This design was run with a modified .lib file in place of the original IHP SG13G2 PDK's. Gate delays, capacitances and power were changed (see the excerpt below), so these are not the results of the original IHP SG13G2. The PDK's .lef, .gds and wire RC files are unchanged.

===== config.mk =====
export PLATFORM = ihp-sg13g2
export DESIGN_NAME = fp_round_flat
export DESIGN_NICKNAME = d
export VERILOG_FILES = /design/src/rtl/fp_round_if.sv /design/src/rtl/fp_round.sv /design/src/flat_wrapper.sv
export SDC_FILE = /design/constraint.sdc
export NUM_CORES = 1
export LEC_CHECK = 0
export BUFFER_PORTS_ARGS = -buffer_cell sg13g2_buf_2
export CORE_UTILIZATION = 50
export CTS_CLUSTER_DIAMETER = 60
export DETAILED_ROUTE_END_ITERATION = 8
export LIB_FILES = /design/modified/sg13g2_stdcell_typ_1p20V_25C.lib
export PLACE_DENSITY = 0.78
export SETUP_SLACK_MARGIN = 0.02
export SYNTH_ARGS = -nofsm -noshare
export SYNTH_HDL_FRONTEND = slang
export SYNTH_SLANG_ARGS = --single-unit

===== constraint.sdc =====
create_clock -name clk -period 0.85 [get_ports clk]
set_clock_uncertainty 0.15 [all_clocks]
set_input_delay 0.085 -clock clk [delete_from_list [all_inputs] [get_ports clk]]
set_output_delay 0.085 -clock clk [all_outputs]
set_load 0.005 [all_outputs]

===== src/rtl/fp_round_if.sv =====
// Valid/ready bundle between the mantissa normalizer, the round-and-pack stage and its consumer.
interface fp_round_if #(
    parameter int unsigned MANTIS_SIZE = 23,
    parameter int unsigned EXP_SIZE    = 8
);
    logic                          in_valid;
    logic                          in_ready;
    logic                          sign_in;
    logic [EXP_SIZE-1:0]           exp_in;
    logic [MANTIS_SIZE+2:0]        mantis_in;
    logic                          out_valid;
    logic                          out_ready;
    logic [EXP_SIZE+MANTIS_SIZE:0] result;
    logic                          inexact;
    logic                          overflow;

    modport master (
        output in_valid, sign_in, exp_in, mantis_in, out_ready,
        input  in_ready, out_valid, result, inexact, overflow
    );

    modport slave (
        input  in_valid, sign_in, exp_in, mantis_in, out_ready,
        output in_ready, out_valid, result, inexact, overflow
    );
endinterface


===== src/rtl/fp_round.sv =====
// Round-to-nearest-even and pack stage: s1 holds the rounded mantissa, the output register
// holds the packed word; both stages stall independently under backpressure.
module fp_round #(
    parameter int unsigned MANTIS_SIZE = 23,
    parameter int unsigned EXP_SIZE    = 8
) (
    input  logic          clk,
    input  logic          rst_n,
    fp_round_if.slave     bus
);
    localparam int unsigned SW = MANTIS_SIZE + 2;
    localparam int unsigned EW = EXP_SIZE + 1;
    localparam int unsigned RW = 1 + EXP_SIZE + MANTIS_SIZE;

    logic                   w_special;
    logic                   w_g;
    logic                   w_s;
    logic                   w_lsb;
    logic                   w_inc;
    logic [SW-1:0]          w_sum;
    logic                   w_adv1;
    logic                   w_adv2;

    logic                   r_s1_valid;
    logic [SW-1:0]          r_sum;
    logic [EXP_SIZE-1:0]    r_exp_s1;
    logic                   r_sign_s1;
    logic                   r_special_s1;
    logic                   r_inexact_s1;

    logic [EW-1:0]          w_exp_ext;
    logic [EXP_SIZE-1:0]    w_exp;
    logic [MANTIS_SIZE-1:0] w_frac;
    logic                   w_ovf;

    logic                   r_out_valid;
    logic [RW-1:0]          r_result;
    logic                   r_inexact;
    logic                   r_overflow;

    // Stage 1: round decision; all-ones exponent (inf/NaN) passes through unrounded
    assign w_special = &bus.exp_in;
    assign w_lsb     = bus.mantis_in[2];
    assign w_g       = bus.mantis_in[1];
    assign w_s       = bus.mantis_in[0];
    assign w_inc     = ~w_special & w_g & (w_s | w_lsb);
    assign w_sum     = {1'b0, bus.mantis_in[MANTIS_SIZE+2:2]} + SW'(w_inc);

    assign w_adv2       = ~r_out_valid | bus.out_ready;
    assign w_adv1       = ~r_s1_valid | w_adv2;
    assign bus.in_ready = w_adv1 & rst_n;

    // Stage 2: mantissa carry, denormal promotion and saturation to infinity
    always_comb begin
        w_exp_ext = {1'b0, r_exp_s1};
        w_frac    = r_sum[MANTIS_SIZE-1:0];
        if (r_sum[SW-1]) begin
            w_exp_ext = {1'b0, r_exp_s1} + EW'(1);
            w_frac    = '0;
        end else if ((r_exp_s1 == '0) && r_sum[MANTIS_SIZE]) begin
            w_exp_ext = EW'(1);
        end
        w_ovf = ~r_special_s1 & (w_exp_ext[EXP_SIZE] | (&w_exp_ext[EXP_SIZE-1:0]));
        w_exp = w_exp_ext[EXP_SIZE-1:0];
        if (w_ovf) begin
            w_exp  = '1;
            w_frac = '0;
        end
    end

    always_ff @(posedge clk) begin
        if (!rst_n) begin
            r_s1_valid   <= 1'b0;
            r_sum        <= '0;
            r_exp_s1     <= '0;
            r_sign_s1    <= 1'b0;
            r_special_s1 <= 1'b0;
            r_inexact_s1 <= 1'b0;
            r_out_valid  <= 1'b0;
            r_result     <= '0;
            r_inexact    <= 1'b0;
            r_overflow   <= 1'b0;
        end else begin
            if (w_adv1) begin
                r_s1_valid <= bus.in_valid;
                if (bus.in_valid) begin
                    r_sum        <= w_sum;
                    r_exp_s1     <= bus.exp_in;
                    r_sign_s1    <= bus.sign_in;
                    r_special_s1 <= w_special;
                    r_inexact_s1 <= (w_g | w_s) & ~w_special;
                end
            end
            if (w_adv2) begin
                r_out_valid <= r_s1_valid;
                if (r_s1_valid) begin
                    r_result   <= {r_sign_s1, w_exp, w_frac};
                    r_inexact  <= r_inexact_s1;
                    r_overflow <= w_ovf;
                end
            end
        end
    end

    assign bus.out_valid = r_out_valid;
    assign bus.result    = r_result;
    assign bus.inexact   = r_inexact;
    assign bus.overflow  = r_overflow;
endmodule


===== src/flat_wrapper.sv =====
// flat-port wrapper written by rule: the top's interface ports become plain ports
module fp_round_flat 
#(
    parameter int unsigned MANTIS_SIZE = 23,
    parameter int unsigned EXP_SIZE    = 8
)
  (clk, rst_n, bus_in_valid, bus_sign_in, bus_exp_in, bus_mantis_in, bus_out_ready, bus_in_ready, bus_out_valid, bus_result, bus_inexact, bus_overflow);
  fp_round_if #(.MANTIS_SIZE(MANTIS_SIZE), .EXP_SIZE(EXP_SIZE)) bus_i ();
  input  logic clk;
  input  logic rst_n;
  input wire logic [$bits(bus_i.in_valid)-1:0] bus_in_valid;
  input wire logic [$bits(bus_i.sign_in)-1:0] bus_sign_in;
  input wire logic [$bits(bus_i.exp_in)-1:0] bus_exp_in;
  input wire logic [$bits(bus_i.mantis_in)-1:0] bus_mantis_in;
  input wire logic [$bits(bus_i.out_ready)-1:0] bus_out_ready;
  output wire logic [$bits(bus_i.in_ready)-1:0] bus_in_ready;
  output wire logic [$bits(bus_i.out_valid)-1:0] bus_out_valid;
  output wire logic [$bits(bus_i.result)-1:0] bus_result;
  output wire logic [$bits(bus_i.inexact)-1:0] bus_inexact;
  output wire logic [$bits(bus_i.overflow)-1:0] bus_overflow;
  assign bus_i.in_valid = bus_in_valid;
  assign bus_i.sign_in = bus_sign_in;
  assign bus_i.exp_in = bus_exp_in;
  assign bus_i.mantis_in = bus_mantis_in;
  assign bus_i.out_ready = bus_out_ready;
  assign bus_in_ready = bus_i.in_ready;
  assign bus_out_valid = bus_i.out_valid;
  assign bus_result = bus_i.result;
  assign bus_inexact = bus_i.inexact;
  assign bus_overflow = bus_i.overflow;
  fp_round #(.MANTIS_SIZE(MANTIS_SIZE), .EXP_SIZE(EXP_SIZE)) u_core (.clk(clk), .rst_n(rst_n), .bus(bus_i));
endmodule

===== ihp-sg13g2_excerpts/config.mk =====
# Some lines of ihp-sg13g2/config.mk
# The design's config.mk overrides what is set with ?=.
export DONT_USE_CELLS += \
sg13g2_lgcp_1 \
sg13g2_sighold \
sg13g2_slgcp_1 \
sg13g2_dfrbp_2
export CORE_MARGIN ?= 17.5
export PLACE_DENSITY ?= 0.65
export MIN_ROUTING_LAYER    ?= Metal2
export MAX_ROUTING_LAYER    ?= Metal5

===== ihp-sg13g2_excerpts/tech.lef =====
# Some lines of ihp-sg13g2/lef/sg13g2_tech.lef
LAYER Metal2
  TYPE ROUTING ;
  DIRECTION VERTICAL ;
  PITCH 0.48 ;
  WIDTH 0.20 ;
END Metal2
LAYER Metal3
  TYPE ROUTING ;
  DIRECTION HORIZONTAL ;
  PITCH 0.42 ;
  WIDTH 0.20 ;
END Metal3
LAYER Metal4
  TYPE ROUTING ;
  DIRECTION VERTICAL ;
  PITCH 0.48 ;
  WIDTH 0.20 ;
END Metal4
LAYER Metal5
  TYPE ROUTING ;
  DIRECTION HORIZONTAL ;
  PITCH 0.42 ;
  WIDTH 0.20 ;
END Metal5
# Some lines of ihp-sg13g2/lef/sg13g2_stdcell.lef
SITE CoreSite
  CLASS CORE ;
  SIZE 0.48 BY 3.78 ;
END CoreSite

===== ihp-sg13g2_excerpts/setRC.tcl =====
# Some lines of ihp-sg13g2/setRC.tcl
# kohm/um and pF/um, for estimates until the routed wires are extracted.
set_layer_rc -layer Metal2 -resistance 2.53519E-03 -capacitance 1.69121E-04
set_layer_rc -layer Metal3 -resistance 1.54329E-03 -capacitance 1.82832E-04
set_layer_rc -layer Metal4 -resistance 6.31424E-04 -capacitance 1.66454E-04
set_layer_rc -layer Metal5 -resistance 6.84051E-04 -capacitance 8.57431E-05
set_wire_rc -signal -resistance 2.07259E-03 -capacitance 1.73072E-04
set_wire_rc -clock -resistance 2.48603E-03 -capacitance 1.44812E-04

===== ihp-sg13g2_excerpts/modified/cells.lib =====
/* Modified .lib (not the original IHP SG13G2 values) */
/* An excerpt, not the whole library; the values are the modified ones that the flow read. Cells:
   for some kinds of gate, the type with the most total area after synthesis of run 1. It also
   covers part of the worst setup path after layout of run 1. Some of that path's arcs have their
   delay table, with only the index points near the path's slews and loads. The other tables are
   samples, cut to their first index points. Everything else is left out. */
/* /design/modified/sg13g2_stdcell_typ_1p20V_25C.lib (modified) */
library (sg13g2_stdcell_typ_1p20V_25C) {
  delay_model : table_lookup;
  capacitive_load_unit (1,pf);
  leakage_power_unit : "1pW";
  time_unit : "1ns";
  voltage_unit : "1V";
  nom_voltage : 1.2;
  power_lut_template (POWER_7x7ds1) {
    variable_1 : input_transition_time;
    variable_2 : total_output_net_capacitance;
  }
  lu_table_template (TIMING_DELAY_7x7ds1) {
    variable_1 : input_net_transition;
    variable_2 : total_output_net_capacitance;
  }
  power_lut_template (passive_POWER_7x1ds1) {
    variable_1 : input_transition_time;
  }
  cell (sg13g2_a21oi_1) {
    area : 9.072;
    cell_leakage_power : 69.831;
    pin (Y) {
      direction : "output";
      function : "!((A1*A2)+B1)";
    }
    pin (A1) {
      direction : "input";
      capacitance : 0.00295364;
    }
    pin (A2) {
      direction : "input";
      capacitance : 0.0029885;
    }
    pin (B1) {
      direction : "input";
      capacitance : 0.00282072;
    }
  }
  cell (sg13g2_a21oi_2) {
    area : 14.5152;
    pin (Y) {
      direction : "output";
      function : "!((A1*A2)+B1)";
      timing () {
        related_pin : "A1";
        timing_sense : negative_unate;
        timing_type : combinational;
        cell_rise (TIMING_DELAY_7x7ds1) {
          index_1 ("0.0186, 0.0966, 0.174");
          index_2 ("0.001, 0.0468");
          values ( \
            "0.0341514, 0.142816", \
            "0.0538383, 0.168714", \
            "0.0641917, 0.190417" \
          );
        }
      }
    }
    pin (A1) {
      direction : "input";
      capacitance : 0.00569678;
    }
    pin (A2) {
      direction : "input";
      capacitance : 0.00595867;
    }
    pin (B1) {
      direction : "input";
      capacitance : 0.00552731;
    }
  }
  cell (sg13g2_and2_1) {
    area : 9.072;
    cell_leakage_power : 108.712;
    pin (X) {
      direction : "output";
      function : "(A*B)";
      timing () {
        related_pin : "B";
        timing_sense : positive_unate;
        timing_type : combinational;
        cell_fall (TIMING_DELAY_7x7ds1) {
          index_1 ("0.0186, 0.0966");
          index_2 ("0.001, 0.0234");
          values ( \
            "0.0577581, 0.110887", \
            "0.0915239, 0.145716" \
          );
        }
      }
    }
    pin (A) {
      direction : "input";
      capacitance : 0.00289852;
    }
    pin (B) {
      direction : "input";
      capacitance : 0.00289118;
    }
  }
  cell (sg13g2_buf_1) {
    area : 7.2576;
    cell_leakage_power : 94.8726;
    pin (X) {
      direction : "output";
      function : "A";
    }
    pin (A) {
      direction : "input";
      capacitance : 0.00212759;
    }
  }
  cell (sg13g2_buf_8) {
    area : 23.5872;
    pin (X) {
      direction : "output";
      function : "A";
      timing () {
        related_pin : "A";
        timing_sense : positive_unate;
        timing_type : combinational;
        cell_fall (TIMING_DELAY_7x7ds1) {
          index_1 ("0.0186, 0.0966");
          index_2 ("0.001, 0.1872");
          values ( \
            "0.034042, 0.0694354", \
            "0.0541069, 0.0901535" \
          );
        }
      }
    }
    pin (A) {
      direction : "input";
      capacitance : 0.00805183;
    }
  }
  cell (sg13g2_dfrbpq_1) {
    area : 48.9888;
    cell_leakage_power : 250.153;
    pin (Q) {
      direction : "output";
      function : "IQ";
      timing () {
        related_pin : "CLK";
        timing_sense : non_unate;
        timing_type : rising_edge;
        cell_fall (TIMING_DELAY_7x7ds1) {
          index_1 ("0.0186, 0.0966, 0.174");
          index_2 ("0.001, 0.0234");
          values ( \
            "0.0894853, 0.121288", \
            "0.111299, 0.143175", \
            "0.125963, 0.157822" \
          );
        }
      }
    }
    pin (CLK) {
      direction : "input";
      capacitance : 0.00329592;
      internal_power () {
        rise_power (passive_POWER_7x1ds1) {
          index_1 ("0.0186, 0.0966");
          values ( \
            "0.00607574, 0.00586328" \
          );
        }
      }
    }
    pin (D) {
      direction : "input";
      capacitance : 0.00168935;
    }
    pin (RESET_B) {
      direction : "input";
      capacitance : 0.00605313;
    }
    ff (IQ,IQN) {
      clear : "RESET_B'";
      clocked_on : "CLK";
      next_state : "D";
    }
  }
  cell (sg13g2_inv_1) {
    area : 5.4432;
    cell_leakage_power : 39.062;
    pin (Y) {
      direction : "output";
      function : "!(A)";
      timing () {
        related_pin : "A";
        timing_sense : negative_unate;
        timing_type : combinational;
        cell_rise (TIMING_DELAY_7x7ds1) {
          index_1 ("0.0186, 0.0966, 0.174");
          index_2 ("0.001, 0.0234, 0.039");
          values ( \
            "0.013984, 0.0577299, 0.0871332", \
            "0.0270867, 0.0866177, 0.117193", \
            "0.0336323, 0.1095, 0.143641" \
          );
        }
      }
    }
    pin (A) {
      direction : "input";
      capacitance : 0.00364166;
    }
  }
  cell (sg13g2_mux2_1) {
    area : 18.144;
    cell_leakage_power : 182.291;
    pin (X) {
      direction : "output";
      function : "(!S*A0)+(S*A1)";
      timing () {
        related_pin : "A0";
        timing_sense : positive_unate;
        timing_type : combinational;
        cell_rise (TIMING_DELAY_7x7ds1) {
          index_1 ("0.0186, 0.0966");
          index_2 ("0.001, 0.0234");
          values ( \
            "0.0777625, 0.147273", \
            "0.112718, 0.182556" \
          );
        }
      }
    }
    pin (A0) {
      direction : "input";
      capacitance : 0.00316983;
    }
    pin (A1) {
      direction : "input";
      capacitance : 0.00328846;
    }
    pin (S) {
      direction : "input";
      capacitance : 0.00575735;
    }
  }
  cell (sg13g2_nand2_1) {
    area : 7.2576;
    cell_leakage_power : 55.247;
    pin (Y) {
      direction : "output";
      function : "!(A*B)";
      timing () {
        related_pin : "A";
        timing_sense : negative_unate;
        timing_type : combinational;
        cell_rise (TIMING_DELAY_7x7ds1) {
          index_1 ("0.0186, 0.0966, 0.174");
          index_2 ("0.001, 0.0234, 0.039");
          values ( \
            "0.016357, 0.0625394, 0.0936691", \
            "0.031468, 0.0932494, 0.12549", \
            "0.0390091, 0.117582, 0.153672" \
          );
        }
      }
      internal_power () {
        related_pin : "B";
        rise_power (POWER_7x7ds1) {
          index_1 ("0.0186, 0.0966");
          index_2 ("0.001, 0.0234");
          values ( \
            "0.00143861, 0.00154742", \
            "0.00132611, 0.00144703" \
          );
        }
      }
    }
    pin (A) {
      direction : "input";
      capacitance : 0.00279935;
    }
    pin (B) {
      direction : "input";
      capacitance : 0.00288878;
    }
  }
  cell (sg13g2_nor4_1) {
    area : 10.8864;
    cell_leakage_power : 71.8285;
    pin (Y) {
      direction : "output";
      function : "!(A+B+C+D)";
    }
    pin (A) {
      direction : "input";
      capacitance : 0.00280754;
    }
    pin (B) {
      direction : "input";
      capacitance : 0.00282282;
    }
    pin (C) {
      direction : "input";
      capacitance : 0.00279399;
    }
    pin (D) {
      direction : "input";
      capacitance : 0.00266263;
    }
  }
  cell (sg13g2_nor4_2) {
    area : 21.7728;
    pin (Y) {
      direction : "output";
      function : "!(A+B+C+D)";
      timing () {
        related_pin : "C";
        timing_sense : negative_unate;
        timing_type : combinational;
        cell_rise (TIMING_DELAY_7x7ds1) {
          index_1 ("0.0186, 0.0966");
          index_2 ("0.001, 0.0468");
          values ( \
            "0.053064, 0.212573", \
            "0.0667957, 0.227725" \
          );
        }
      }
    }
    pin (A) {
      direction : "input";
      capacitance : 0.00541335;
    }
    pin (B) {
      direction : "input";
      capacitance : 0.00537413;
    }
    pin (C) {
      direction : "input";
      capacitance : 0.00533174;
    }
    pin (D) {
      direction : "input";
      capacitance : 0.00520193;
    }
  }
  cell (sg13g2_o21ai_1) {
    area : 9.072;
    cell_leakage_power : 69.652;
    pin (Y) {
      direction : "output";
      function : "!((A1+A2)*B1)";
      timing () {
        related_pin : "A1";
        timing_sense : negative_unate;
        timing_type : combinational;
        cell_fall (TIMING_DELAY_7x7ds1) {
          index_1 ("0.0186, 0.0966");
          index_2 ("0.001, 0.0234, 0.039");
          values ( \
            "0.0305862, 0.0933134, 0.136023", \
            "0.0483201, 0.116526, 0.159545" \
          );
        }
      }
      internal_power () {
        related_pin : "B1";
        rise_power (POWER_7x7ds1) {
          index_1 ("0.0186, 0.0966, 0.174");
          index_2 ("0.001, 0.0234");
          values ( \
            "0.00107021, 0.00139475", \
            "0.000973288, 0.00124559", \
            "0.00106699, 0.00115418" \
          );
        }
      }
    }
    pin (A1) {
      direction : "input";
      capacitance : 0.00397843;
    }
    pin (A2) {
      direction : "input";
      capacitance : 0.00394191;
    }
    pin (B1) {
      direction : "input";
      capacitance : 0.00378736;
    }
  }
  cell (sg13g2_or3_1) {
    area : 12.7008;
    cell_leakage_power : 71.9346;
    pin (X) {
      direction : "output";
      function : "(A+B+C)";
    }
    pin (A) {
      direction : "input";
      capacitance : 0.00249046;
    }
    pin (B) {
      direction : "input";
      capacitance : 0.00242652;
    }
    pin (C) {
      direction : "input";
      capacitance : 0.00230696;
    }
  }
  cell (sg13g2_or4_1) {
    area : 14.5152;
    pin (X) {
      direction : "output";
      function : "(A+B+C+D)";
      timing () {
        related_pin : "A";
        timing_sense : positive_unate;
        timing_type : combinational;
        cell_fall (TIMING_DELAY_7x7ds1) {
          index_1 ("0.0186, 0.0966");
          index_2 ("0.001, 0.0234");
          values ( \
            "0.152786, 0.224099", \
            "0.174258, 0.245554" \
          );
        }
      }
    }
    pin (A) {
      direction : "input";
      capacitance : 0.00248434;
    }
    pin (B) {
      direction : "input";
      capacitance : 0.00239726;
    }
    pin (C) {
      direction : "input";
      capacitance : 0.00236581;
    }
    pin (D) {
      direction : "input";
      capacitance : 0.002287;
    }
  }
  cell (sg13g2_tiehi) {
    area : 7.2576;
    cell_leakage_power : 29.033;
    pin (L_HI) {
      direction : "output";
      function : "1";
    }
  }
  cell (sg13g2_xnor2_1) {
    area : 14.5152;
    cell_leakage_power : 95.4358;
    pin (Y) {
      direction : "output";
      function : "!(A^B)";
      timing () {
        related_pin : "A";
        timing_sense : non_unate;
        timing_type : combinational;
        cell_rise (TIMING_DELAY_7x7ds1) {
          index_1 ("0.0186, 0.0966");
          index_2 ("0.001, 0.0234, 0.039");
          values ( \
            "0.0391652, 0.134219, 0.19897", \
            "0.0589952, 0.15738, 0.222393" \
          );
        }
      }
    }
    pin (A) {
      direction : "input";
      capacitance : 0.00584666;
    }
    pin (B) {
      direction : "input";
      capacitance : 0.00529184;
    }
  }
}

# results with the modified .lib
# ---- Word-level counts from Yosys, hierarchy flattened
# Index checks and enable logic that the tools add are counted.
dict set report totals {
  reg_bits 72
  input_bits 39
  out_inout_bits 36
  elab_cells 37
}
dict set report classes {
  n_addsub 2
  n_mux 5
  n_bitwise 14
  n_reduce_logical 6
}
# op n
set op_table {}
lappend op_table {{23-bit 2-to-1 mux} 2}
lappend op_table {{24-bit by 1-bit adder with 25-bit output} 1}
lappend op_table {{8-bit 2-to-1 mux} 2}
lappend op_table {{8-bit AND reduction} 2}
lappend op_table {{8-bit by 1-bit adder with 9-bit output, second input constant} 1}
lappend op_table {{9-bit 2-to-1 mux} 1}
lappend op_table {{8-bit zero test} 1}
lappend op_table {{1-bit bitwise AND} 5}
lappend op_table {{1-bit bitwise OR} 5}
lappend op_table {{1-bit inverter} 4}
lappend op_table {{2-bit AND reduction} 2}
lappend op_table {{1-bit logical AND} 1}

# ---- Depth between registers and ports, before layout
# Gate-level depths: netlist of run 1.
dict set report logic_depth {
  ltp_word 8
  depth_mapped 7
}

# ---- Least setup slack after synthesis of run 1
# Ideal clock, no wire load.
dict set report synth_path {
  kind {input-to-reg}
  startpoint {input bus_mantis_in[11]}
  endpoint {register u_core.r_sum[22]}
  setup_ps 67
  arrival_ps 657
  setup_slack_ps -24
  path_stages 6
  n_path_buf 1
  cell_sequence {nand4_1 -> or3_1 -> buf_4 -> nor4_2 -> mux2_1 -> nand2_1}
}
dict set report synth_via {
  elab_chain_cells 1
}
# item line
set synth_rtl {}
lappend synth_rtl {{start: declaration} flat_wrapper.sv:14} ;# input wire logic [$bits(bus_i.mantis_in)-1:0] bus_mantis_in;
lappend synth_rtl {{24-bit by 1-bit adder with 25-bit output} fp_round.sv:47} ;# assign w_sum = {1'b0, bus.mantis_in[MANTIS_SIZE+2:2]} + SW'(w_inc);
lappend synth_rtl {{end signal: assignment} fp_round.sv:87} ;# r_sum <= w_sum;
lappend synth_rtl {{end: declaration} fp_round.sv:25} ;# logic [SW-1:0] r_sum;
# No other way between the ends.
# A chain may end at the register's enable or synchronous reset.

# ---- Worst setup path after layout of run 1
dict set report layout_path {
  startpoint {register u_core.r_exp_s1[7]}
  endpoint {register u_core.r_result[28], in the netlist u_core.bus.result[28]}
}
dict set report layout_via {
  elab_chain_cells 8
}
# item line
set layout_rtl {}
lappend layout_rtl {{start: declaration} fp_round.sv:26} ;# logic [EXP_SIZE-1:0] r_exp_s1;
lappend layout_rtl {{start signal: assignment} fp_round.sv:88} ;# r_exp_s1 <= bus.exp_in;
lappend layout_rtl {{parallel branches: the longest is 3 deep, another holds 8-bit by 1-bit adder with 9-bit output} n/a}
lappend layout_rtl {{9-bit 2-to-1 mux (*)} fp_round.sv:57} ;# if (r_sum[SW-1]) begin
lappend layout_rtl {{8-bit AND reduction} fp_round.sv:63} ;# w_ovf = ~r_special_s1 & (w_exp_ext[EXP_SIZE] | (&w_exp_ext[EXP_SIZE-1:0]));
lappend layout_rtl {{1-bit bitwise OR} fp_round.sv:63}
lappend layout_rtl {{1-bit bitwise AND} fp_round.sv:63}
lappend layout_rtl {{8-bit 2-to-1 mux (*)} fp_round.sv:65} ;# if (w_ovf) begin
lappend layout_rtl {{end signal: assignment} fp_round.sv:97} ;# r_result <= {r_sign_s1, w_exp, w_frac};
lappend layout_rtl {{end: declaration} fp_round.sv:37} ;# logic [RW-1:0] r_result;
# Every way passes the cells marked *.

# ---- Use of the excerpt's cells after synthesis of run 1
# lib_cell n area_um2
set synth_cells_by_type {}
lappend synth_cells_by_type {dfrbpq_1 72 3527.2}
lappend synth_cells_by_type {o21ai_1 56 508.0}
lappend synth_cells_by_type {nand2_1 59 428.2}
lappend synth_cells_by_type {a21oi_1 47 426.4}
lappend synth_cells_by_type {xnor2_1 21 304.8}
lappend synth_cells_by_type {inv_1 35 190.5}
lappend synth_cells_by_type {nor4_1 14 152.4}
lappend synth_cells_by_type {buf_1 18 130.6}
lappend synth_cells_by_type {buf_8 3 70.8}
lappend synth_cells_by_type {and2_1 7 63.5}
lappend synth_cells_by_type {mux2_1 3 54.4}
lappend synth_cells_by_type {or3_1 2 25.4}
lappend synth_cells_by_type {nor4_2 1 21.8}
lappend synth_cells_by_type {or4_1 1 14.5}
lappend synth_cells_by_type {tiehi 1 7.3}
lappend synth_cells_by_type {{other types (14)} 61 611.5}
lappend synth_cells_by_type {total 401 6537.3}

# ---- Worst setup path after layout of run 1, arc by arc
# With extracted wires. A load is pins plus wire; the timer also models wire resistance, so a delay can differ from the table's value at that load.
dict set report layout_launch {
  kind {reg-to-reg}
  launch_clock_arrival_ns 0.1581
}
# lib_cell pins edges input_wire_delay_ns input_slew_ns fanout load_pF arc_delay_ns
set layout_arcs {}
lappend layout_arcs {dfrbpq_1 CLK->Q rise->fall 0.0000 0.0158 2 0.0069 0.0971}
lappend layout_arcs {or4_1 A->X fall->fall 0.0001 0.0176 1 0.0081 0.1750}
lappend layout_arcs {nor4_2 C->Y fall->rise 0.0001 0.0462 2 0.0087 0.0848}
lappend layout_arcs {o21ai_1 A1->Y rise->fall 0.0001 0.0771 3 0.0129 0.0792}
lappend layout_arcs {and2_1 B->X fall->fall 0.0001 0.0624 1 0.0090 0.0959}
lappend layout_arcs {buf_8 A->X fall->fall 0.0001 0.0360 8 0.0558 0.0488}
lappend layout_arcs {a21oi_2 A1->Y fall->rise 0.0004 0.0192 1 0.0071 0.0488}
dict set report layout_path_end {
  arrival_ns 0.7885
  required_time_ns 0.7884
  setup_slack_ns -0.0002
}

# results with the modified .lib
==> results of run 1 <==
==> area by class of cell <==
type	count	share of cell area [%]
sequential	72	37.0
multi-input combinational	267	27.4
tie	72	5.48
clock buffer	25	5.33
timing repair buffer	198	22.7
inverter	35	2.02
==> flip-flops by register name, indices dropped and copies added (netlist names) <==
register              count
u_core.bus.overflow       1
u_core.r_special_s1       1
u_core.bus.out_valid      1
u_core.r_exp_s1           8
u_core.r_inexact_s1       1
u_core.bus.inexact        1
u_core.r_sign_s1          1
u_core.r_sum             25
u_core.r_s1_valid         1
u_core.bus.result        32
==> cells in the final DEF (no fill, tap or decap), types with 2 or more instances in the layout <==
master / count
nand3_1: 11
dfrbpq_1: 72
nor4_2: 3
o21ai_1: 56
a21oi_1: 40
dlygate4sd3_1: 43
xor2_1: 4
inv_1: 34
and2_1: 7
nor2_1: 9
nand2_1: 59
xnor2_1: 21
nand2b_1: 7
nor3_1: 7
or3_1: 2
buf_2: 89
buf_8: 25
tiehi: 72
nor4_1: 12
buf_1: 53
nand3b_1: 3
a21oi_2: 7
mux2_1: 3
nand4_1: 9
buf_4: 12
==> routing by layer <==
layer	global-route usage, %	share of wire [%]
Metal5	0	0
Metal4	0.0207	3.9
Metal3	13.0	41
Metal2	22.9	55
==> power by group through the flow <==
| stage | logic (W) | registers, W | clock network [W] |
|---|---|---|---|
| final | 0.000660 | 0.00271 | 0.00232 |
| after global routing | 0.000733 | 0.00272 | 0.00254 |
| after CTS | 0.000614 | 0.00271 | 0.00237 |
| after detailed placement | 0.000523 | 0.00272 | 0 |
| after global placement | 0.000509 | 0.00271 | 0 |
| after floorplan | 0.000279 | 0.00271 | 0 |
==> cell families (layout without fill, tap and decap cells) <==
group / after synthesis / after routing
AO/OA/AOI/OAI: 104 / 104
XOR/XNOR: 25 / 25
buffers and inverters: 61 / 258
flip-flops: 72 / 72
multiplexers: 3 / 3
other: 1 / 72
AND/OR/NAND/NOR: 135 / 135
==> worst max-delay path, stage by stage (launching register included) <==
cell      delay (ns)
dfrbpq_1        0.10
or4_1           0.18
nor4_2          0.08
o21ai_1         0.08
and2_1          0.10
buf_8           0.05
a21oi_2         0.05
==> through the flow <==
| step | total power [W] | hold WS, ns | setup slack [ns] | util [%] |
|---|---|---|---|---|
| 5_1_grt | 0.00599 | 0.00875 | -0.0308 | 76.4 |
| 4_1_cts | 0.00569 | -0.123 | 0.0171 | 74.9 |
| 3_3_place_gp | 0.00322 | 0.0108 | -0.0298 | 65.3 |
| 3_5_place_dp | 0.00324 | 0.0142 | -0.0536 | 65.3 |
| 2_1_floorplan | 0.00299 | 0.00308 | -0.0108 | - |
| 6_report | 0.00569 | 0.0122 | -0.000147 | 76.4 |
==> how the worst max path moves through the flow <==
stage	slack, ns	startpoint	end	depth (start not counted)
2_1_floorplan	-0.01	bus_mantis_in[8]	u_core.r_sum[22]	6
3_3_place_gp	-0.03	bus_mantis_in[8]	u_core.r_sum[22]	7
3_5_place_dp	-0.05	bus_mantis_in[8]	u_core.r_sum[20]	8
4_1_cts	0.02	u_core.r_exp_s1[5]	u_core.bus.result[30]	6
5_1_grt	-0.03	u_core.r_exp_s1[5]	u_core.bus.result[0]	7
6_report	-0.0001	u_core.r_exp_s1[7]	u_core.bus.result[28]	6
==> what timing repair did <==
| item | CTS | global route |
|---|---|---|
| gates cloned | 0 | 0 |
| setup endpoints to repair | 26 | 52 |
| pin swaps | 6 | 12 |
| gates resized for setup | 2 | 19 |
| hold buffers | 41 | 3 |
| hold endpoints to repair | 54 | 3 |
| setup buffers | 2 | 6 |
==> reports/summary.txt, run 1 <==
top cells by area, synth: dfrbpq_1 54%, o21ai_1 7.8%, nand2_1 6.6%, a21oi_1 6.5%, xnor2_1 4.7%
Synth top cells by count: 72 x dfrbpq_1, 59 x nand2_1, 56 x o21ai_1, 47 x a21oi_1, 35 x inv_1
Avg Inst Size Synth: 16.3 um^2
final hold vios: 0
register bit total from synthesis: 72
multi-input logic area: 2610 um^2
cell with the most instances after synthesis: dfrbpq_1
GRT Total Usage: 8.71%
WHS Endpoint: u_core.r_sum[2]
Top-Level Pins: 75
H-tree Lvls: 4
vias in the first global route: 3,519
Reg2Reg Setup Slack: -0.0001 ns
first-pass GRT wire length: 22,100 um
ANT nets after route: 0
capturing point of the worst reg2reg path: u_core.bus.result[28]
Worst Path Max Fanout: 8
initial drt markers: 235
drt pass-1 iters: 4
Hold Crit Start: bus_mantis_in[3]
synthesis warning total: 1
clk root buf: buf_4
FMAX: 1180 MHz
Synth top area share: 54.0%
largest net degree at the start of global routing: 17
Port Buffers: 74
Synth Cell Area: 6540 um^2
# Taps: 0
sw power: 0.00142 W
post-synthesis mux area share: 0.833%
internal power: 0.00427 W
worst r2r src: u_core.r_exp_s1[7]
VDD IR max: 10,500 uV
number of buffers created by CTS: 17
initial core utilization: 52.4%
part of the power in registers: 47.6%
WHS Path Cells: 6
Synth Instances: 401
failing checks: fanout limit, setup timing
Clock Sinks: 72
ANT cells: 0
# rows: 29
Arr. time, crit path: 0.79 ns
sequential cell area fraction in the yosys report: 54.0%
Clk pwr share: 40.8%
Metal3 wire len: 5710 um
status: complete, but fails checks
startpoint class of the critical path: flip-flop
fin nets: 702
fill count: 534
nature of the critical path endpoint: flip-flop
Worst-Margin Slew: 0.121 ns
post-synth top area cell: dfrbpq_1
fin. max-slew vios: 0
clock period minus worst slack: 0.850 ns
TritonCTS clock tree: built
final wirelength: 14,100 um
fin crit share: 100%
worst skew pair latency: 0.16 ns
worst reg2reg path depth: 6
Worst Path Required: 0.79 ns
GR Overflow Total: 0
die area: 22,300 um^2
Die Y: 149 um
Post-Place Cells: 592
max_slew headroom: 95.2%
DRC: 0
die span in x: 149 um
static leakage: 154 nW
compound-cell area share of the yosys netlist: 14.5%
simple-gate share of the synthesized area: 18.1%
Gate power share: 11.6%
xor and xnor area share after synthesis: 5.55%
final worst slack: -0.000147 ns
Final Non-Filler Cells: 669
Register Area: 3530 um^2
core area: 12,500 um^2
initial antenna violation count: 0
share of cells above drive strength 1: 20.8%
largest family of logic cells by synthesized area: simple AND/OR/NAND/NOR gates
routed wl Metal4: 553 um
PD cells: 597 nW/um^2
Via Count: 3,486
P&R area growth vs syn: 45.7%
Max-Cap Viols: 0
max-fanout violation count: 1
Main synth FF type: dfrbpq_1
Final Cell Area: 9530 um^2
clk slew on worst S/H paths: 0.02 ns
WL per Instance: 21.0 um
CTS Buffer Depth: 2
Area after DPL: 8140 um^2
Final Wtd Congestion: 0.515
TNS Setup: -0.000147 ns
Crit Path Category: reg2reg
HP Class: in2reg
sw frac: 24.9%
Synth cell types: 29
Routed Metal2 length: 7790 um
final setup violation count: 1
unrepaired setup endpoints after global routing: true
vias per cell: 5.21
HPWL Detailed: 10,000 um
No activity file was read; power rests on OpenSTA's default activity.
==> inputs of run 2 (changes only) <==
- CTS_BUF_LIST: not set -> sg13g2_buf_8 sg13g2_buf_16
# results with the modified .lib
==> run 2 against run 1 <==
Net effect: the flow still finishes with violations (fanout limit, setup timing); combinational power is 2% higher; global-route usage is 0.34 points higher; register-to-register slack worse by 0.04 ns; via count is 3.4% higher; die area stayed put; routed wire length is 6.9% higher; critical endpoint is now u_core.bus.result[4]; highest routed layer unchanged.
==> reports/summary.txt, run 2 (synthesized netlist as in run 1, its figures left out) <==
H-tree Lvls: 4 (unchanged)
# rows: 29 (unchanged)
Final Wtd Congestion: 0.515 (unchanged)
Routed Metal2 length: 8200 um (+5.2%)
# Taps: 0 (unchanged)
fin. max-slew vios: 0 (unchanged)
final hold vios: 0 (unchanged)
Clock Sinks: 72 (unchanged)
initial drt markers: 271 (+15%)
capturing point of the worst reg2reg path: u_core.bus.result[4]
worst skew pair latency: 0.14 ns (-0.02 ns)
static leakage: 156 nW (+1.2%)
Reg2Reg Setup Slack: -0.04 ns (-0.04 ns)
vias in the first global route: 3,532 (+0.37%)
most frequent cells in the layout: 85 x buf_2, 72 x dfrbpq_1, 72 x tiehi
DRC: 0 (unchanged)
crit path buf inv count: 3 (+2)
FMAX: 1120 MHz (-4.8%)
worst setup path startpoint: u_core.r_exp_s1[5]
CP delay by family, top: simple AND/OR/NAND/NOR gates
fin nets: 699 (-0.43%)
Largest register FFs: 32 (unchanged)
initial antenna violation count: 0 (unchanged)
core area: 12,500 um^2 (unchanged)
die area: 22,300 um^2 (unchanged)
Arr. time, crit path: 0.81 ns (+0.02 ns)
TritonCTS clock tree: built
Top-Level Pins: 75 (unchanged)
Port Buffers: 74 (unchanged)
share of cells above drive strength 1: 19.2% (-1.6 points)
commonest non-fill, non-tap cell in the layout: buf_2
Critical-path top delay cell: or4_1
nature of the critical path endpoint: flip-flop
WHS Path Cells: 4 (-2)
unrepaired setup endpoints after global routing: true
worst r2r src: u_core.r_exp_s1[5]
status: complete, but fails checks
drt pass-1 iters: 4 (unchanged)
HP Class: in2reg
GR Overflow Total: 0 (unchanged)
Worst Path Max Fanout: 8 (unchanged)
clock period minus worst slack: 0.893 ns (+0.0432 ns)
clk root buf: buf_8
number of buffers created by CTS: 17 (unchanged)
TNS Setup: -0.344 ns (-0.344 ns)
max-fanout violation count: 1 (unchanged)
Max-Cap Viols: 0 (unchanged)
final worst slack: -0.0434 ns (-0.0432 ns)
Metal3 wire len: 6080 um (+6.6%)
Via Count: 3,605 (+3.4%)
initial core utilization: 52.4% (unchanged)
final wirelength: 15,000 um (+6.9%)
clk slew on worst S/H paths: 0.01 ns (about the same)
failing checks: fanout limit, setup timing
VDD IR max: 15,800 uV (+51%)
Critical Path, Cell by Cell: or4_1 -> nor4_2 -> o21ai_1 -> nand4_1 -> buf_8 -> buf_8 -> buf_16 -> o21ai_1
Hold Crit Start: rst_n
ANT nets after route: 0 (unchanged)
vias per cell: 5.41 (+3.9%)
Worst Path Required: 0.77 ns (-0.02 ns)
die span in x: 149 um (unchanged)
Post-Place Worst Slack: -0.0536 ns (unchanged)
WHS Endpoint: u_core.r_sum[18]
HPWL Detailed: 10,000 um (unchanged)
largest net degree at the start of global routing: 17 (unchanged)
PD cells: 690 nW/um^2 (+15%)
Worst-Margin Slew: 0.127 ns (+0.00607 ns)
CTS Buffer Depth: 2 (unchanged)
routed wl Metal4: 747 um (+35%)
Die Y: 149 um (unchanged)
ANT cells: 0 (unchanged)
final setup violation count: 18 (+17)
worst reg2reg path depth: 8 (+2)
WL per Instance: 22.6 um (+7.4%)
GRT Total Usage: 9.06% (+0.34 points)
P&R area growth vs syn: 50.1%
fill count: 488 (-8.6%)
startpoint class of the critical path: flip-flop
Crit path largest cell delay: 0.17 ns (about the same)
fin crit share: 105% (+5.1 points)
first-pass GRT wire length: 22,700 um (+3.0%)
Crit Path Category: reg2reg
max_slew headroom: 94.9% (-0.24 points)
[run 2: cell types whose count changed in the layout (fill, tap and decap cells not counted), sizes merged]
cell / previous run / this run
dlygate4sd3: 43 / 40
buf: 179 / 172
dlygate4sd2: 1 / 0
inv: 35 / 43
[run 2: tightest hold or removal path, stage by stage]
cell and delay (ns):
buf_2 0.04, buf_1 0.09, o21ai_1 0.04, a21oi_1 0.02
[run 2: per-layer routing]
metal	up-vias	global-route usage (%)	share of wire, %
Metal5	-	0	0
Metal4	0	0.186	5.0
Metal3	121	13.2	40
Metal2	1621	24.1	55
Metal1	1863	-	-
[run 2: where the power goes]
group          switching, W  total, W  internal, W
combinational      0.000386  0.000673     0.000288
sequential        0.0000657   0.00271      0.00265
clock               0.00121   0.00339      0.00217
[run 2: repair_timing]
item                                    CTS  global route
gates resized for setup                   0            19
endpoints found under the setup margin   24            30
pin swaps                                 4            15
hold buffers                             38             2
hold endpoints to repair                 45             2
setup buffers                             0            10
[run 2: how the worst max path moves through the flow]
stage,end,slack [ns],cells after the start
6_report,u_core.bus.result[4],-0.04,8
5_1_grt,u_core.bus.result[4],-0.07,8
4_1_cts,u_core.bus.result[26],0.02,6
3_5_place_dp,u_core.r_sum[20],-0.05,8
3_3_place_gp,u_core.r_sum[22],-0.03,7
2_1_floorplan,u_core.r_sum[22],-0.01,6
[run 2: cell type report]
class | count | area [um^2] | share of cell area [%]
sequential | 72 | 3530 | 35.9
multi-input combinational | 267 | 2610 | 26.6
timing repair buffer | 195 | 2170 | 22.1
clock buffer | 17 | 749 | 7.64
tie | 72 | 523 | 5.32
inverter | 35 | 191 | 1.94
clock inverter | 8 | 43.5 | 0.444
[run 2: through the flow]
stage	hold slack (ns)	instances	total power, W	util [%]	instance area [um^2]
final	0.00787	666	0.00677	78.7	9810
after global routing	0.0201	666	0.00705	78.7	9810
after detailed placement	0.0142	592	0.00324	65.3	8140
after global placement	0.0108	592	0.00322	65.3	8140
after CTS	0.00101	655	0.00675	76.6	9550
after floorplan	0.00308	472	0.00299	-	7070
==> inputs of run 3 (changes only) <==
- CELL_PAD_IN_SITES_DETAIL_PLACEMENT: not set -> 1
- CELL_PAD_IN_SITES_GLOBAL_PLACEMENT: not set -> 1
- CORE_MARGIN: not set -> 20
- CORE_UTILIZATION: 50 -> 44
- PLACE_DENSITY: 0.78 -> not set
- PLACE_DENSITY_LB_ADDON: not set -> 0.1
- clock period: 0.85 -> 1 ns (I/O delays scaled with it)
# results with the modified .lib
==> run 3 against run 2 <==
Net effect: the run ends with fanout limit unresolved; highest routed layer is now Metal5; first-iteration DRC count shrank 50%; non-clock buffer count shrank 34; worst hold slack lost 0.0077 ns; sequential share of layout area grew 1.6 points; combinational power shrank 23%; global-route usage shrank 0.89 points; sequential cell count is the same.
==> reports/summary.txt, run 3 (synthesized netlist as in run 1, its figures left out) <==
Max-Cap Viols: 0 (unchanged)
worst reg2reg path depth: 7 (-1)
Port Buffers: 74 (unchanged)
# rows: 31 (+6.9%)
Register Area: 3530 um^2 (unchanged)
Crit Path Category: in2reg
status: complete, but fails checks
max_slew headroom: 94.6% (-0.34 points)
DRC: 0 (unchanged)
P&R area growth vs syn: 43.9%
HPWL Detailed: 11,100 um (+11%)
most frequent cells in the layout: 85 x buf_2, 72 x dfrbpq_1, 72 x tiehi
Final Wtd Congestion: 0.527 (+2.4%)
fin. max-slew vios: 0 (unchanged)
Hold Crit Start: bus_mantis_in[15]
H-tree Lvls: 4 (unchanged)
core area: 14,200 um^2 (+14%)
WL per Instance: 24.6 um (+8.9%)
Critical Path, Cell by Cell: dlygate4sd3_1 -> buf_2 -> nand3_1 -> or3_2 -> buf_4 -> buf_1 -> nor4_1 -> xnor2_1 -> a21oi_1
GRT Total Usage: 8.17% (-0.89 points)
Top-Level Pins: 75 (unchanged)
startpoint class of the critical path: primary input
Via Count: 3,357 (-6.9%)
Pwr Total: 0.00572 W (-16%)
PD cells: 608 nW/um^2 (-12%)
HP Class: in2reg
CTS Buffer Depth: 2 (unchanged)
Worst Path Max Fanout: 4 (-4)
max-fanout violation count: 1 (unchanged)
initial antenna violation count: 0 (unchanged)
final wirelength: 15,500 um (+3.4%)
Largest register FFs: 32 (unchanged)
ANT nets after route: 0 (unchanged)
Die Y: 162 um (+8.4%)
worst r2r src: u_core.r_exp_s1[5]
fill count: 926 (+90%)
TritonCTS clock tree: built
FMAX: 1040 MHz
final setup violation count: 0 (-18)
largest net degree at the start of global routing: 17 (unchanged)
Worst Path Required: 0.92 ns (+0.15 ns)
Reg2Reg Setup Slack: 0.10 ns (+0.14 ns)
clk slew on worst S/H paths: 0.01 ns (about the same)
drt pass-1 iters: 4 (unchanged)
static leakage: 176 nW (+13%)
Crit path largest cell delay: 0.19 ns (+0.02 ns)
unrepaired setup endpoints after global routing: true
GR Overflow Total: 0 (unchanged)
final hold vios: 0 (unchanged)
clk root buf: buf_8
fin nets: 665 (-4.9%)
failing checks: fanout limit
initial core utilization: 45.9% (-6.5 points)
first-pass GRT wire length: 24,200 um (+6.7%)
Worst-Margin Slew: 0.135 ns (+0.00864 ns)
Arr. time, crit path: 0.88 ns (+0.07 ns)
capturing point of the worst reg2reg path: u_core.bus.result[3]
WHS Path Cells: 3 (-1)
nature of the critical path endpoint: flip-flop
# Taps: 0 (unchanged)
die span in x: 162 um (+8.4%)
WHS Endpoint: u_core.r_sum[13]
vias per cell: 5.31 (-1.9%)
commonest non-fill, non-tap cell in the layout: buf_2
Critical-path top delay cell: dlygate4sd3_1
initial drt markers: 135 (-50%)
die area: 26,200 um^2 (+18%)
number of buffers created by CTS: 17 (unchanged)
vias in the first global route: 3,646 (+3.2%)
clock period minus worst slack: 0.963 ns
Clock Sinks: 72 (unchanged)
ANT cells: 0 (unchanged)
share of cells above drive strength 1: 19.3% (+0.085 points)
TNS Setup: 0 ns (+0.344 ns)
worst skew pair latency: 0.14 ns (about the same)
multi-input logic area: 2630 um^2 (+0.69%)
fin crit share: 96.3%
VDD IR max: 10,500 uV (-33%)
-- run 3: changes by cell type in the layout (fill, tap and decap cells not counted), sizes merged --
cell         change
buf             -33
dlygate4sd3      -2
dlygate4sd2      +1
-- run 3: worst max path at each step --
stage | start | to | slack [ns] | cells past startpoint
after CTS | bus_exp_in[2] | u_core.r_sum[13] | 0.02 | 9
after detailed placement | bus_mantis_in[10] | u_core.r_sum[22] | 0.006 | 6
after floorplan | bus_mantis_in[11] | u_core.r_sum[22] | 0.11 | 6
final | bus_mantis_in[14] | u_core.r_sum[18] | 0.04 | 9
after global placement | bus_mantis_in[10] | u_core.r_sum[22] | 0.05 | 6
after global routing | bus_exp_in[0] | u_core.r_sum[13] | 0.005 | 9
-- run 3: power by group --
part | switching (W) | internal, W | total, W
Sequential | 0.0000629 | 0.00225 | 0.00231
Clock | 0.00104 | 0.00185 | 0.00289
Combinational | 0.000308 | 0.000208 | 0.000515
-- run 3: per-stage QoR --
step	area [um^2]	std cells	hold WS (ns)	setup WS (ns)	utilization [%]
CTS	9250	625	0.00193	0.0238	65.0
floorplan	7050	472	0.00764	0.111	-
global placement	7820	561	0.0106	0.0528	55.0
detailed placement	7820	561	0.0148	0.00639	55.0
finish	9410	632	0.000131	0.0370	66.1
global route	9410	632	0.0130	0.00451	66.1
-- run 3: layer usage --
layer / wire [um] / global-route usage [%] / up-vias
Metal1: - / - / 1793
Metal2: 8700 / 21.5 / 1515
Metal5: 29 / 0 / -
Metal3: 6600 / 12.3 / 46
Metal4: 192 / 0 / 3
-- run 3: critical path: cells and delay by family --
family / cells / cell delay, ns
AND/OR/NAND/NOR: 3 / 0.33
AO/OA/AOI/OAI: 1 / 0.05
XOR/XNOR: 1 / 0.08
buffers and inverters: 4 / 0.33
-- run 3: final cells by class --
class,count,share of cell area [%]
sequential,72,37.5
clock inverter,8,0.463
inverter,35,2.03
timing repair buffer,161,18.5
clock buffer,17,7.97
tie,72,5.56
multi-input combinational,267,28.0
-- run 3: what timing repair did --
item                                    in CTS  in global routing
resized for setup                            0                 16
hold buffers                                39                  0
endpoints found under the hold margin       37                  0
endpoints found under the setup margin       0                 26
setup buffers                                0                  7
